## config.mk

```make
export PLATFORM = ihp-sg13g2
export DESIGN_NAME = awg_cmd_ctrl
export DESIGN_NICKNAME = d
export VERILOG_FILES = /design/src/rtl/awg_cmd_pkg.sv /design/src/rtl/awg_cmd_ctrl_accum.sv /design/src/rtl/awg_cmd_ctrl.sv
export SDC_FILE = /design/constraint.sdc
export NUM_CORES = 1
export LEC_CHECK = 0
export BUFFER_PORTS_ARGS = -buffer_cell sg13g2_buf_4
export CAP_MARGIN = 20
export CORE_UTILIZATION = 66
export CTS_CLUSTER_DIAMETER = 50
export DETAILED_ROUTE_END_ITERATION = 8
export PLACE_DENSITY = 0.88
export RECOVER_POWER = 50
export SLEW_MARGIN = 25
export SYNTH_ARGS = -nofsm -noshare
export SYNTH_HDL_FRONTEND = slang
export SYNTH_SLANG_ARGS = --single-unit
```

## constraint.sdc

```tcl
create_clock -name clk -period 4.7 [get_ports clk]
set_input_delay 0.47 -clock clk [delete_from_list [all_inputs] [get_ports clk]]
set_output_delay 0.47 -clock clk [all_outputs]
set_load 0.005 [all_outputs]
```

## src/rtl/awg_cmd_pkg.sv

```systemverilog
// Shared constants, state and field encodings for the AWG command sequencer.
// Optional idle-timeout abort is enabled by defining CMD_TIMEOUT_EN.
package awg_cmd_pkg;

    localparam logic [7:0] CH_0   = 8'd48;
    localparam logic [7:0] CH_1   = 8'd49;
    localparam logic [7:0] CH_4   = 8'd52;
    localparam logic [7:0] CH_9   = 8'd57;
    localparam logic [7:0] CH_F   = 8'd70;
    localparam logic [7:0] CH_A   = 8'd65;
    localparam logic [7:0] CH_P   = 8'd80;
    localparam logic [7:0] CH_CR  = 8'd13;
    localparam logic [7:0] CH_ESC = 8'd27;

    localparam int ACC_W = 17;

    localparam logic [4:0] WAVE_DEF = 5'd3;
    localparam logic [4:0] WAVE_OFF = 5'd10;
    localparam int         FREQ_DEF = 1;

    typedef enum logic [1:0] {
        ST_IDLE,
        ST_DIGITS,
        ST_APPLY
    } state_t;

    typedef enum logic [1:0] {
        FLD_FREQ,
        FLD_AMP,
        FLD_PHASE
    } fld_t;

    function automatic logic is_digit(input logic [7:0] b);
        return (b >= CH_0) && (b <= CH_9);
    endfunction

endpackage

```

## src/rtl/awg_cmd_ctrl_accum.sv

```systemverilog
// Saturating decimal accumulator: acc = min(acc*10 + digit, max), plus digit count.
// Used by awg_cmd_ctrl (CMD_TIMEOUT_EN does not affect this block).
module awg_dec_accum
    import awg_cmd_pkg::*;
#(
    parameter int CNT_W = 3
) (
    input  logic             clk,
    input  logic             rst,
    input  logic             clr,
    input  logic             digit_valid,
    input  logic [3:0]       digit,
    input  logic [ACC_W-1:0] max,
    output logic [ACC_W-1:0] acc,
    output logic [CNT_W-1:0] count
);

    localparam int WIDE_W = ACC_W + 4;

    logic [WIDE_W-1:0] wide_acc;
    logic [WIDE_W-1:0] nxt;
    logic [ACC_W-1:0]  sat;

    // acc*10 as shift-add; 4 extra bits cover the worst case without wrap
    assign wide_acc = {4'd0, acc};
    assign nxt      = (wide_acc << 3) + (wide_acc << 1)
                    + {{ACC_W{1'b0}}, digit};
    assign sat      = (nxt > {4'd0, max}) ? max : nxt[ACC_W-1:0];

    always_ff @(posedge clk) begin
        if (rst || clr) begin
            acc   <= '0;
            count <= '0;
        end else if (digit_valid) begin
            acc   <= sat;
            count <= count + CNT_W'(1);
        end
    end

endmodule

```

## src/rtl/awg_cmd_ctrl.sv

```systemverilog
// Command sequencer: single-byte waveform select and F/A/P decimal parameter commands.
// Define CMD_TIMEOUT_EN to abandon a partial parameter command after TIMEOUT_CYCLES idle cycles.
module awg_cmd_ctrl
    import awg_cmd_pkg::*;
#(
    parameter int FREQ_W         = 14,
    parameter int AMP_W          = 8,
    parameter int PH_W           = 8,
    parameter int MAX_DIGITS     = 5,
    parameter int TIMEOUT_CYCLES = 50000000
) (
    input  logic              clk,
    input  logic              rst,
    input  logic [7:0]        rx_data,
    input  logic              rx_valid,
    output logic [4:0]        wave_sel,
    output logic [FREQ_W-1:0] freq_word,
    output logic [AMP_W-1:0]  amp,
    output logic [PH_W-1:0]   phase,
    output logic              cfg_update,
    output logic              cmd_err,
    output logic              busy
);

    localparam int CNT_W = $clog2(MAX_DIGITS + 1);

    state_t state, state_n;
    fld_t   tgt, tgt_n;

    logic [ACC_W-1:0] acc;
    logic [ACC_W-1:0] fmax;
    logic [CNT_W-1:0] cnt;

    logic       clr, dv, err, cfg, apply, tmo;
    logic       wave_we;
    logic [4:0] wave_n;

    logic b_wave, b_zero, b_cmd, b_dig, b_cr, b_esc, room;

    assign b_wave = (rx_data >= CH_1) && (rx_data <= CH_4);
    assign b_zero = (rx_data == CH_0);
    assign b_cmd  = (rx_data == CH_F) || (rx_data == CH_A)
                 || (rx_data == CH_P);
    assign b_dig  = is_digit(rx_data);
    assign b_cr   = (rx_data == CH_CR);
    assign b_esc  = (rx_data == CH_ESC);
    assign room   = (cnt != CNT_W'(MAX_DIGITS));
    assign busy   = (state != ST_IDLE);

    always_comb begin
        fmax = '0;
        unique case (tgt)
            FLD_FREQ:  fmax = ACC_W'((64'd1 << FREQ_W) - 64'd1);
            FLD_AMP:   fmax = ACC_W'((64'd1 << AMP_W) - 64'd1);
            FLD_PHASE: fmax = ACC_W'((64'd1 << PH_W) - 64'd1);
            default:   fmax = '0;
        endcase
    end

    awg_dec_accum #(
        .CNT_W(CNT_W)
    ) u_accum (
        .clk        (clk),
        .rst        (rst),
        .clr        (clr),
        .digit_valid(dv),
        .digit      (rx_data[3:0]),
        .max        (fmax),
        .acc        (acc),
        .count      (cnt)
    );

`ifdef CMD_TIMEOUT_EN
    logic [31:0] idle_cnt;

    assign tmo = (state == ST_DIGITS) && !rx_valid
              && (idle_cnt == 32'(TIMEOUT_CYCLES - 1));

    always_ff @(posedge clk) begin
        if (rst || rx_valid || state != ST_DIGITS || tmo) begin
            idle_cnt <= '0;
        end else begin
            idle_cnt <= idle_cnt + 32'd1;
        end
    end
`else
    wire unused_timeout = (TIMEOUT_CYCLES == 0);
    assign tmo = 1'b0;
`endif

    always_ff @(posedge clk) begin
        if (rst) begin
            state <= ST_IDLE;
            tgt   <= FLD_FREQ;
        end else begin
            state <= state_n;
            tgt   <= tgt_n;
        end
    end

    always_comb begin
        state_n = state;
        tgt_n   = tgt;
        clr     = 1'b0;
        dv      = 1'b0;
        err     = 1'b0;
        cfg     = 1'b0;
        apply   = 1'b0;
        wave_we = 1'b0;
        wave_n  = wave_sel;

        unique case (state)
            ST_IDLE: ;
            ST_APPLY: begin
                apply   = 1'b1;
                state_n = ST_IDLE;
            end
            ST_DIGITS: begin
                if (tmo) begin
                    err     = 1'b1;
                    state_n = ST_IDLE;
                end else if (rx_valid) begin
                    unique case (1'b1)
                        b_dig && room:  dv = 1'b1;
                        b_cr && cnt != '0: begin
                            cfg     = 1'b1;
                            state_n = ST_APPLY;
                        end
                        b_esc: state_n = ST_IDLE;
                        default: begin
                            err     = 1'b1;
                            state_n = ST_IDLE;
                        end
                    endcase
                end
            end
            default: state_n = ST_IDLE;
        endcase

        // APPLY consumes no byte, so a byte landing there is decoded as in IDLE
        if (rx_valid && (state == ST_IDLE || state == ST_APPLY)) begin
            unique case (1'b1)
                b_wave: begin
                    wave_we = 1'b1;
                    wave_n  = 5'(rx_data - CH_1);
                end
                b_zero: begin
                    wave_we = 1'b1;
                    wave_n  = WAVE_OFF;
                end
                b_cmd: begin
                    clr     = 1'b1;
                    state_n = ST_DIGITS;
                    unique case (1'b1)
                        rx_data == CH_A: tgt_n = FLD_AMP;
                        rx_data == CH_P: tgt_n = FLD_PHASE;
                        default:         tgt_n = FLD_FREQ;
                    endcase
                end
                default: ;
            endcase
        end
    end

    always_ff @(posedge clk) begin
        if (rst) begin
            wave_sel   <= WAVE_DEF;
            freq_word  <= FREQ_W'(FREQ_DEF);
            amp        <= '1;
            phase      <= '0;
            cfg_update <= 1'b0;
            cmd_err    <= 1'b0;
        end else begin
            cfg_update <= cfg || wave_we;
            cmd_err    <= err;
            if (wave_we) wave_sel <= wave_n;
            if (apply) begin
                unique case (tgt)
                    FLD_FREQ:  freq_word <= acc[FREQ_W-1:0];
                    FLD_AMP:   amp       <= acc[AMP_W-1:0];
                    FLD_PHASE: phase     <= acc[PH_W-1:0];
                    default: ;
                endcase
            end
        end
    end

endmodule
```

==> impl_results.md, run 1 <==
* DP Wirelength at between 10000 and 15000 um
* Vias in the first global route at 4734
* Via-per-instance ratio at between 6 and 7
* Synthesized area at 8850 sq um
* Setup_tns at 0 ns
* Worst Path Required at 4.91 ns
* Post-synthesis sequential area ratio at 0.321
* FF+latch count, synth at 58
* Clock buffer depth at 2
* Core area at 13100 sq um
* GRT Max-Usage Layer: Metal2
* Syn avg cell area at approximately 13 sq um
* Post-Synthesis Cells at 659
* Maxcap violations at 0
* Worst-skew pair later-pin latency at around 0.33 ns
* Final setup fails at 0
* Drt pass-1 iters at 4
* Distinct cell type count after synthesis at 37
* TritonCTS clock tree: built
* Share of cells above drive strength 1 at 0.0553
* Dominant cells by area after synthesis: dfrbpq_1 32%, a21oi_1 6.5%, o21ai_1 6.4%, nand2_1 5.9%, nor2_1 4.8%
* Rel. slew slack at 0.865
* CP arrival at 2.94 ns
* Dominant cell type by area after synthesis: dfrbpq_1
* Fmax at 367 MHz
* Crit start category: register
* Violated checks: fanout limit
* Effective utilization at floorplan at 0.677
* Die ar. at 22700 sq um
* FP Rows at 30
* DRT antenna net count at 0
* Max-fanout violation count at 1
* LEAKAGE at 0.252 uW
* RSZ-0062 raised after global routing: no
* Htree depth at 4
* Worst hold path class: register to register
* NumNets Final at 784
* Synth top area share at 0.321
* Gr usage total at 0.114
* First DRT Iteration DRCs at 626
* # resized after CTS at 0
* Fin crit share at 0.580
* Post-Route WL at 18400 um
* Pwr dens at 110 nW/um^2
* Area growth from synthesis to layout at 13.1%
* Slew @ Worst Pin at 0.339 ns
* YS warnings at 1
* Commonest cells after routing, fill and taps aside: 72 x nand2_1, 63 x a21oi_1, 62 x o21ai_1
* First-pass GRT wire length at 29800 um
* Fill count at 561
* Final slew viol count at 0
* Commonest non-fill, non-tap cell in the layout: nand2_1
* Layout Skew at 0.00241 ns
* CTS buffer count at 17
* DRC at 0
* Tap cells at 0
* Clock root buffer: buf_4
* Largest net degree at the start of global routing at 17
* PortBufs at 48
* Clock sinks at between 50 and 60
* Grt ovf at 0
* I/O pin cnt at 49
* Number of antenna violations at the first check in global routing at 0
* Worst vdd ir at around 0.0013 V
* Post-DP Area at 9590 sq um
* Hold-fix buffers, CTS at 0
* RePlAce Congestion at between 0.5 and 0.6
* GR Layer Usage Metal3 at 0.167
* DR vias at slightly above 5000
* Die W at 151 um
* Setup repair bufs after CTS at 0
* Final instance area at 10000 sq um
* Outcome: finished with violations
* GRT Metal2 Usage at 0.300
* Routed len/inst at 23.7 um
* GR Layer Usage Metal4 at 0.00306
* Final Hold Viols at 0
* Clock transition at the registers of the reported paths at 0.03 ns
* Die height at 151 um
* Worst-path fanout max at 8
* Ant diodes at 0
* CP Capture Type: register
* Min Tclk post-route at approximately 2.7 ns
* Critical path class: register to register
## cell type report
| cell class | count | area (sq um) | share of cell area |
|---|---|---|---|
| flip-flops and latches | 58 | 2840 | 0.284 |
| clock inverters | 6 | 32.7 | 0.00326 |
| tie cells | 58 | 421 | 0.0421 |
| repair buffers | 100 | 1070 | 0.107 |
| multi-input cells | 520 | 5150 | 0.515 |
| clock buffers | 17 | 392 | 0.0392 |
| inverters | 18 | 102 | 0.0102 |
## worst max-delay path, cell delays in order, from the launching register on
cell      delay [ns]
dfrbpq_1        0.27
buf_1           0.20
buf_1           0.19
nand2_2         0.11
a21oi_1         0.21
nor4_1          0.11
nor3_1          0.24
a221oi_1        0.19
nor2_2          0.12
mux2_1          0.19
nor4_2          0.19
buf_1           0.18
buf_1           0.18
and4_1          0.20
o21ai_1         0.06
## flip-flops by register name, summed over array words and instances, names as in the netlist
name and count:
u_accum.count 3, phase 8, state 2, wave_sel 5
tgt 2, cfg_update 1, amp 8, cmd_err 1
freq_word 14, u_accum.acc 14
## worst paths after layout
path	start	to	slack, ns	cells past startpoint
max reg2reg	u_accum.acc[4]	u_accum.acc[2]	1.97	14
min reg2reg	wave_sel[2]	wave_sel[2]	0.27	1
min	wave_sel[2]	wave_sel[2]	0.27	1
max	u_accum.acc[4]	u_accum.acc[2]	1.97	14
## synth_stat cells, drive strengths merged
cell,number
nand2,74
a21oi,63
buf,62
nor2,62
o21ai,62
dfrbpq,58
and2,24
nor2b,22
xnor2,22
nand2b,21
inv,18
nand3,18
nor3,17
xor2,17
a21o,16
a22oi,16
a221oi,12
and3,12
nor4,12
or2,11
nand4,9
or3,9
and4,8
nand3b,8
mux2,5
tiehi,1
## per-layer routing
metal | vias up | routed length, um
Metal1 | 2482 | -
Metal2 | 2271 | 9160
Metal3 | 313 | 7820
Metal4 | 2 | 1450
Metal5 | - | 12
## logic make-up after synthesis
group	Yosys count	synth area share
compound gates	169	0.190
xor+xnor	39	0.0640
buf+inv	80	0.0958
flops	58	0.321
mux	5	0.0103
other cells	1	0.000820
simple gates	307	0.318
## power breakdown
part / switching, uW / internal (uW)
clock network: 157 / 260
registers: 0.0872 / 654
logic: 21.6 / 9.74
total: 179 / 924
## through the flow
| stage | worst slack, ns | hold WS (ns) | instances | power, uW | utilization |
|---|---|---|---|---|---|
| 6_report | 1.97 | 0.267 | 777 | 1100 | 0.766 |
| 5_1_grt | 1.77 | 0.256 | 777 | 1140 | 0.766 |
| 4_1_cts | 2.03 | 0.271 | 777 | 1110 | 0.767 |
| 3_5_place_dp | 1.94 | 0.270 | 754 | 691 | 0.734 |
| 3_3_place_gp | 2.09 | 0.268 | 754 | 690 | 0.734 |
| 2_1_floorplan | 2.51 | 0.263 | 716 | 682 | - |
Note: power is estimated with default switching activity, not from simulation.
==> inputs of run 2 (changes only) <==
--- a/config.mk
+++ b/config.mk
@@ -7,10 +7,10 @@
 export LEC_CHECK = 0
 export BUFFER_PORTS_ARGS = -buffer_cell sg13g2_buf_4
 export CAP_MARGIN = 20
-export CORE_UTILIZATION = 66
+export CORE_UTILIZATION = 61
 export CTS_CLUSTER_DIAMETER = 50
 export DETAILED_ROUTE_END_ITERATION = 8
-export PLACE_DENSITY = 0.88
+export PLACE_DENSITY = 0.83
 export RECOVER_POWER = 50
 export SLEW_MARGIN = 25
 export SYNTH_ARGS = -nofsm -noshare
==> constraint.sdc (replaced) <==
create_clock -name clk -period 2.75 [get_ports clk]
set_input_delay 0.275 -clock clk [delete_from_list [all_inputs] [get_ports clk]]
set_output_delay 0.275 -clock clk [all_outputs]
set_load 0.005 [all_outputs]
==> impl_results.md, run 2 (synthesized netlist as in run 1, its figures left out) <==
* # resized after CTS at 0 (unchanged)
* Htree depth at 4 (unchanged)
* Die height at 155 um (was 151 um)
* Max-fanout violation count at 1 (unchanged)
* Post-Route WL at 18000 um (was 18400 um)
* Number of antenna violations at the first check in global routing at 0 (unchanged)
* Critical path class: register to register (unchanged)
* Violated checks: fanout limit (unchanged)
* Hold-fix buffers, CTS at 0 (unchanged)
* Setup repair bufs after CTS at 0 (unchanged)
* I/O pin cnt at 49 (unchanged)
* Final instance area at 10000 sq um (about the same)
* Register share of total power at 0.597 (was 0.593)
* Worst vdd ir at 0.00453 V (was 0.00133 V)
* Fill count at 682 (was 561)
* DRT antenna net count at 0 (unchanged)
* Fin Hold WS at 0.107 ns (was 0.267 ns)
* Worst reg2reg setup slack at 0.20 ns (was 1.97 ns)
* Setup_tns at 0 ns (unchanged)
* Final slew viol count at 0 (unchanged)
* Effective utilization at floorplan at 0.629 (was 0.677)
* Biggest regs: freq_word x14, u_accum.acc x14 (unchanged)
* Slew @ Worst Pin at 0.334 ns (was 0.339 ns)
* Core area at 14100 sq um (was 13100 sq um)
* Internal power at 1580 uW (was 924 uW)
* Die W at 155 um (was 151 um)
* Worst Path Required at 2.96 ns (was 4.91 ns)
* Fin crit share at 0.929 (was 0.580)
* Drt pass-1 iters at 4 (unchanged)
* TritonCTS clock tree: built (unchanged)
* Final setup fails at 0 (unchanged)
* FP Rows at 31 (was 30)
* Rel. slew slack at 0.867 (was 0.865)
* Commonest non-fill, non-tap cell in the layout: nand2_1 (unchanged)
* Final Hold Viols at 0 (unchanged)
* WHS Endpoint: state[0] (was wave_sel[2])
* Die ar. at 24200 sq um (was 22700 sq um)
* Logic pwr share at 0.029 (was 0.028)
* Gr usage total at 0.105 (was 0.114)
* Hold_sp: rst (was wave_sel[2])
* Pwr dens at 187 nW/um^2 (was 110 nW/um^2)
* Worst-skew pair later-pin latency at 0.33 ns (about the same)
* PortBufs at 48 (unchanged)
* LEAKAGE at 0.303 uW (was 0.252 uW)
* Grt ovf at 0 (unchanged)
* CP Capture Type: register (unchanged)
* Vias in the first global route at 4804 (was 4734)
* Reg2reg start: u_accum.acc[4] (unchanged)
* Post-Place Setup Slack at 0.284 ns (was 1.94 ns)
* Layout Skew at 0.00660 ns (was 0.00241 ns)
* First DRT Iteration DRCs at 403 (was 626)
* Clock root buffer: buf_4 (unchanged)
* Worst hold path class: input pin to register (was register to register)
* Switching Fraction at 0.157 (was 0.162)
* NumNets Final at 786 (was 784)
* Min Tclk post-route at 2.55 ns (was 2.73 ns)
* Clk network pwr share at 0.375 (was 0.378)
* Via-per-instance ratio at 6.30 (was 6.52)
* P_sw at 294 uW (was 179 uW)
* Routed len/inst at 23.2 um (was 23.7 um)
* Fin worst setup slack at 0.197 ns (was 1.97 ns)
* CTS buffer count at 17 (unchanged)
* Worst reg2reg endpoint: u_accum.acc[1] (was u_accum.acc[2])
* Clock sinks at 58 (unchanged)
* DP Wirelength at 14200 um (was 14500 um)
* Maxcap violations at 0 (unchanged)
* Clock transition at the registers of the reported paths at 0.03 ns (about the same)
* DRC at 0 (unchanged)
* RSZ-0062 raised after global routing: no (unchanged)
* Tap cells at 0 (unchanged)
* Crit start category: register (unchanged)
* Commonest cells after routing, fill and taps aside: 72 x nand2_1, 63 x a21oi_1, 62 x o21ai_1 (unchanged)
* Share of cells above drive strength 1 at 0.0552 (was 0.0553)
* Outcome: finished with violations (unchanged)
* Area growth from synthesis to layout at 13.3% (was 13.1%)
* CP arrival at 2.76 ns (was 2.94 ns)
* Worst R2R Path Depth at 12 (was 14)
* Ant diodes at 0 (unchanged)
* Hold depth at 2 (was 1)
* Fmax at 392 MHz (was 367 MHz)
* Largest net degree at the start of global routing at 17 (unchanged)
* DR vias at 4908 (was 5068)
* RePlAce Congestion at 0.514 (was 0.526)
* Post-DP Area at 9610 sq um (was 9590 sq um)
* Worst-path fanout max at 8 (unchanged)
* First-pass GRT wire length at 29600 um (was 29800 um)
* Clock buffer depth at 2 (unchanged)
[run 2: per-layer routing]
| layer | vias to the layer above | wire length, um | GRT usage |
|---|---|---|---|
| Metal4 | 2 | 1060 | 0.00189 |
| Metal3 | 202 | 7960 | 0.161 |
| Metal1 | 2484 | - | - |
| Metal2 | 2220 | 9000 | 0.268 |
| Metal5 | - | 12 | 0 |
[run 2: how the worst max path moves through the flow]
| stage | from | endpoint | slack [ns] | cells after the start |
|---|---|---|---|---|
| floorplan | u_accum.acc[2] | u_accum.acc[6] | 0.75 | 14 |
| global placement | rx_data[3] | u_accum.acc[1] | 0.39 | 13 |
| detailed placement | u_accum.acc[4] | u_accum.acc[1] | 0.28 | 12 |
| CTS | u_accum.acc[4] | u_accum.acc[1] | 0.28 | 12 |
| global route | u_accum.acc[4] | u_accum.acc[2] | 0.009 | 12 |
| finish | u_accum.acc[4] | u_accum.acc[1] | 0.20 | 12 |
[run 2: critical path, cell delays in order, from the launching register on]
cell and delay, ns:
dfrbpq_1 0.28, buf_1 0.19, nand2_2 0.11, a21oi_1 0.22, nor4_1 0.08, a221oi_1 0.31, a221oi_1 0.23, nor2_2 0.12
mux2_1 0.19, nor4_2 0.25, buf_1 0.21, and4_1 0.19, o21ai_1 0.06
[run 2: layout make-up]
| cell class | instances | area (sq um) | share of cell area |
|---|---|---|---|
| clock buffer | 17 | 392 | 0.0391 |
| clock inverter | 6 | 32.7 | 0.00326 |
| inverter | 18 | 102 | 0.0101 |
| multi-input combinational | 520 | 5150 | 0.514 |
| sequential | 58 | 2840 | 0.283 |
| tie | 58 | 421 | 0.0420 |
| timing repair buffer | 102 | 1090 | 0.109 |
[run 2: stage by stage]
step                 util  instances  total power [uW]
finish              0.713        779              1870
detailed placement  0.683        756              1180
CTS                 0.713        779              1890
global route        0.713        779              1940
floorplan               -        716              1170
global placement    0.683        756              1180
[run 2: power groups by stage]
stage	logic [uW]	clock network (uW)	registers, uW
after floorplan	36.3	0	1130
after global placement	50.2	0	1130
after detailed placement	51.4	0	1130
after CTS	51.9	722	1120
after global routing	60.5	759	1120
final	53.6	702	1120
==> inputs of run 3 (changes only) <==
--- a/config.mk
+++ b/config.mk
@@ -10,8 +10,9 @@
 export CORE_UTILIZATION = 61
 export CTS_CLUSTER_DIAMETER = 50
 export DETAILED_ROUTE_END_ITERATION = 8
-export PLACE_DENSITY = 0.83
+export PLACE_DENSITY = 0.94
 export RECOVER_POWER = 50
+export SKIP_LAST_GASP = 1
 export SLEW_MARGIN = 25
 export SYNTH_ARGS = -nofsm -noshare
 export SYNTH_HDL_FRONTEND = slang
==> impl_results.md, run 3 (synthesized netlist as in run 1, its figures left out) <==
* Outcome: finished with violations (unchanged)
* Violated checks: fanout limit (unchanged)
* Core area at 14100 sq um (unchanged)
* PortBufs at 48 (unchanged)
* Fmax at 407 MHz (was 392 MHz)
* First DRT Iteration DRCs at 544 (was 403)
* Clock transition at the registers of the reported paths at 0.03 ns (about the same)
* Top layer in use: Metal5 (unchanged)
* Slew @ Worst Pin at 0.397 ns (was 0.334 ns)
* CP arrival at 2.67 ns (was 2.76 ns)
* Largest net degree at the start of global routing at 17 (unchanged)
* Clock root buffer: buf_4 (unchanged)
* NumNets Final at 789 (was 786)
* Die height at 155 um (unchanged)
* Post-Place Setup Slack at 0.384 ns (was 0.284 ns)
* Worst-path fanout max at 8 (unchanged)
* LEAKAGE at 0.307 uW (was 0.303 uW)
* DP Wirelength at 14700 um (was 14200 um)
* Area growth from synthesis to layout at 13.6% (was 13.3%)
* Metal4 WL at 1530 um (was 1060 um)
* Biggest regs: freq_word x14, u_accum.acc x14 (unchanged)
* Effective utilization at floorplan at 0.629 (unchanged)
* Gr usage total at 0.108 (was 0.105)
* Commonest cells after routing, fill and taps aside: 72 x nand2_1, 63 x a21oi_1, 62 x o21ai_1 (unchanged)
* Final instance area at 10100 sq um (was 10000 sq um)
* First-pass GRT wire length at 30300 um (was 29600 um)
* Max-fanout violation count at 1 (unchanged)
* Post-DP Area at 9630 sq um (was 9610 sq um)
* Fill count at 656 (was 682)
* Clock sinks at 58 (unchanged)
* Grt ovf at 0 (unchanged)
* Vias in the first global route at 4812 (was 4804)
* Setup_tns at 0 ns (unchanged)
* I/O pin cnt at 49 (unchanged)
* Rel. slew slack at 0.842 (was 0.867)
* CP Capture Type: register (unchanged)
* Maxcap violations at 0 (unchanged)
* Setup repair bufs after CTS at 0 (unchanged)
* Fin worst setup slack at 0.295 ns (was 0.197 ns)
* Pwr dens at 187 nW/um^2 (about the same)
* Htree depth at 4 (unchanged)
* Critical path class: register to register (unchanged)
* Commonest non-fill, non-tap cell in the layout: nand2_1 (unchanged)
* Fin crit share at 0.893 (was 0.929)
* Min Tclk post-route at 2.45 ns (was 2.55 ns)
* Layout Skew at 0.00638 ns (was 0.00660 ns)
* Share of cells above drive strength 1 at 0.0575 (was 0.0552)
* RePlAce Congestion at 0.563 (was 0.514)
* Crit start category: register (unchanged)
* Worst vdd ir at 0.00255 V (was 0.00453 V)
* Final setup fails at 0 (unchanged)
* Dpl cells at 759 (was 756)
* Worst hold path class: input pin to register (unchanged)
* Pwr Total at 1880 uW (was 1870 uW)
* # resized after CTS at 0 (unchanged)
* DRT antenna net count at 0 (unchanged)
* FP Rows at 31 (unchanged)
* Number of antenna violations at the first check in global routing at 0 (unchanged)
* Worst Path Required at 2.96 ns (about the same)
* Final slew viol count at 0 (unchanged)
* Ant diodes at 0 (unchanged)
* Hold-fix buffers, CTS at 0 (unchanged)
* Via-per-instance ratio at 6.58 (was 6.30)
* Final Hold Viols at 0 (unchanged)
* CTS buffer count at 17 (unchanged)
* Worst-skew pair later-pin latency at 0.33 ns (about the same)
* DRT Metal2 WL at 9370 um (was 9000 um)
* DR vias at 5147 (was 4908)
* Drt pass-1 iters at 5 (was 4)
* TritonCTS clock tree: built (unchanged)
* DRC at 0 (unchanged)
* Tap cells at 0 (unchanged)
* Clock buffer depth at 2 (unchanged)
* Post-Route WL at 18700 um (was 18000 um)
* Die W at 155 um (unchanged)
* RSZ-0062 raised after global routing: no (unchanged)
* Routed len/inst at 23.8 um (was 23.2 um)
* Metal3 Wirelength at 7750 um (was 7960 um)
* Post-Layout Cell Count at 782 (was 779)
* Die ar. at 24200 sq um (unchanged)
-- run 3: changes by cell type in the layout (fill, tap and decap cells not counted), sizes merged --
cell and delta:
buf +3
-- run 3: final cells by class --
class	count	area [sq um]	area share
clock inverters	6	32.7	0.00325
inverters	18	102	0.0101
tie cells	58	421	0.0419
repair buffers	105	1110	0.111
clock buffers	17	392	0.0390
flip-flops and latches	58	2840	0.283
multi-input cells	520	5150	0.512
-- run 3: metal layers --
metal,GRT usage,vias to the layer above
Metal2,0.286,2357
Metal4,0.00492,2
Metal1,-,2490
Metal3,0.156,298
Metal5,0,-
-- run 3: final timing paths --
path                       start        endpoint  slack (ns)  cells after the start
hold / removal               rst     wave_sel[3]        0.10                      2
setup / recovery  u_accum.acc[6]  u_accum.acc[0]        0.30                     12
setup reg to reg  u_accum.acc[6]  u_accum.acc[0]        0.30                     12
hold reg to reg      wave_sel[4]     wave_sel[4]        0.27                      1
-- run 3: power by group --
part           internal (uW)  total, uW  switching (uW)
Clock                    444        703             259
Combinational           16.9       54.4            37.5
Sequential              1120       1120           0.149
Total                   1580       1880             297
-- run 3: stage by stage --
| step | utilization | hold slack [ns] |
|---|---|---|
| finish | 0.715 | 0.104 |
| CTS | 0.715 | 0.0856 |
| global placement | 0.685 | 0.267 |
| detailed placement | 0.685 | 0.271 |
| floorplan | - | 0.263 |
| global route | 0.715 | 0.0778 |
-- run 3: critical path, cell delays in order, from the launching register on --
cell      delay, ns
dfrbpq_1       0.27
buf_1          0.19
xor2_1         0.17
a22oi_1        0.18
nor4_2         0.06
nor3_1         0.28
a221oi_1       0.20
nor2_2         0.12
mux2_1         0.20
nor4_2         0.21
buf_1          0.20
and4_1         0.19
o21ai_1        0.06
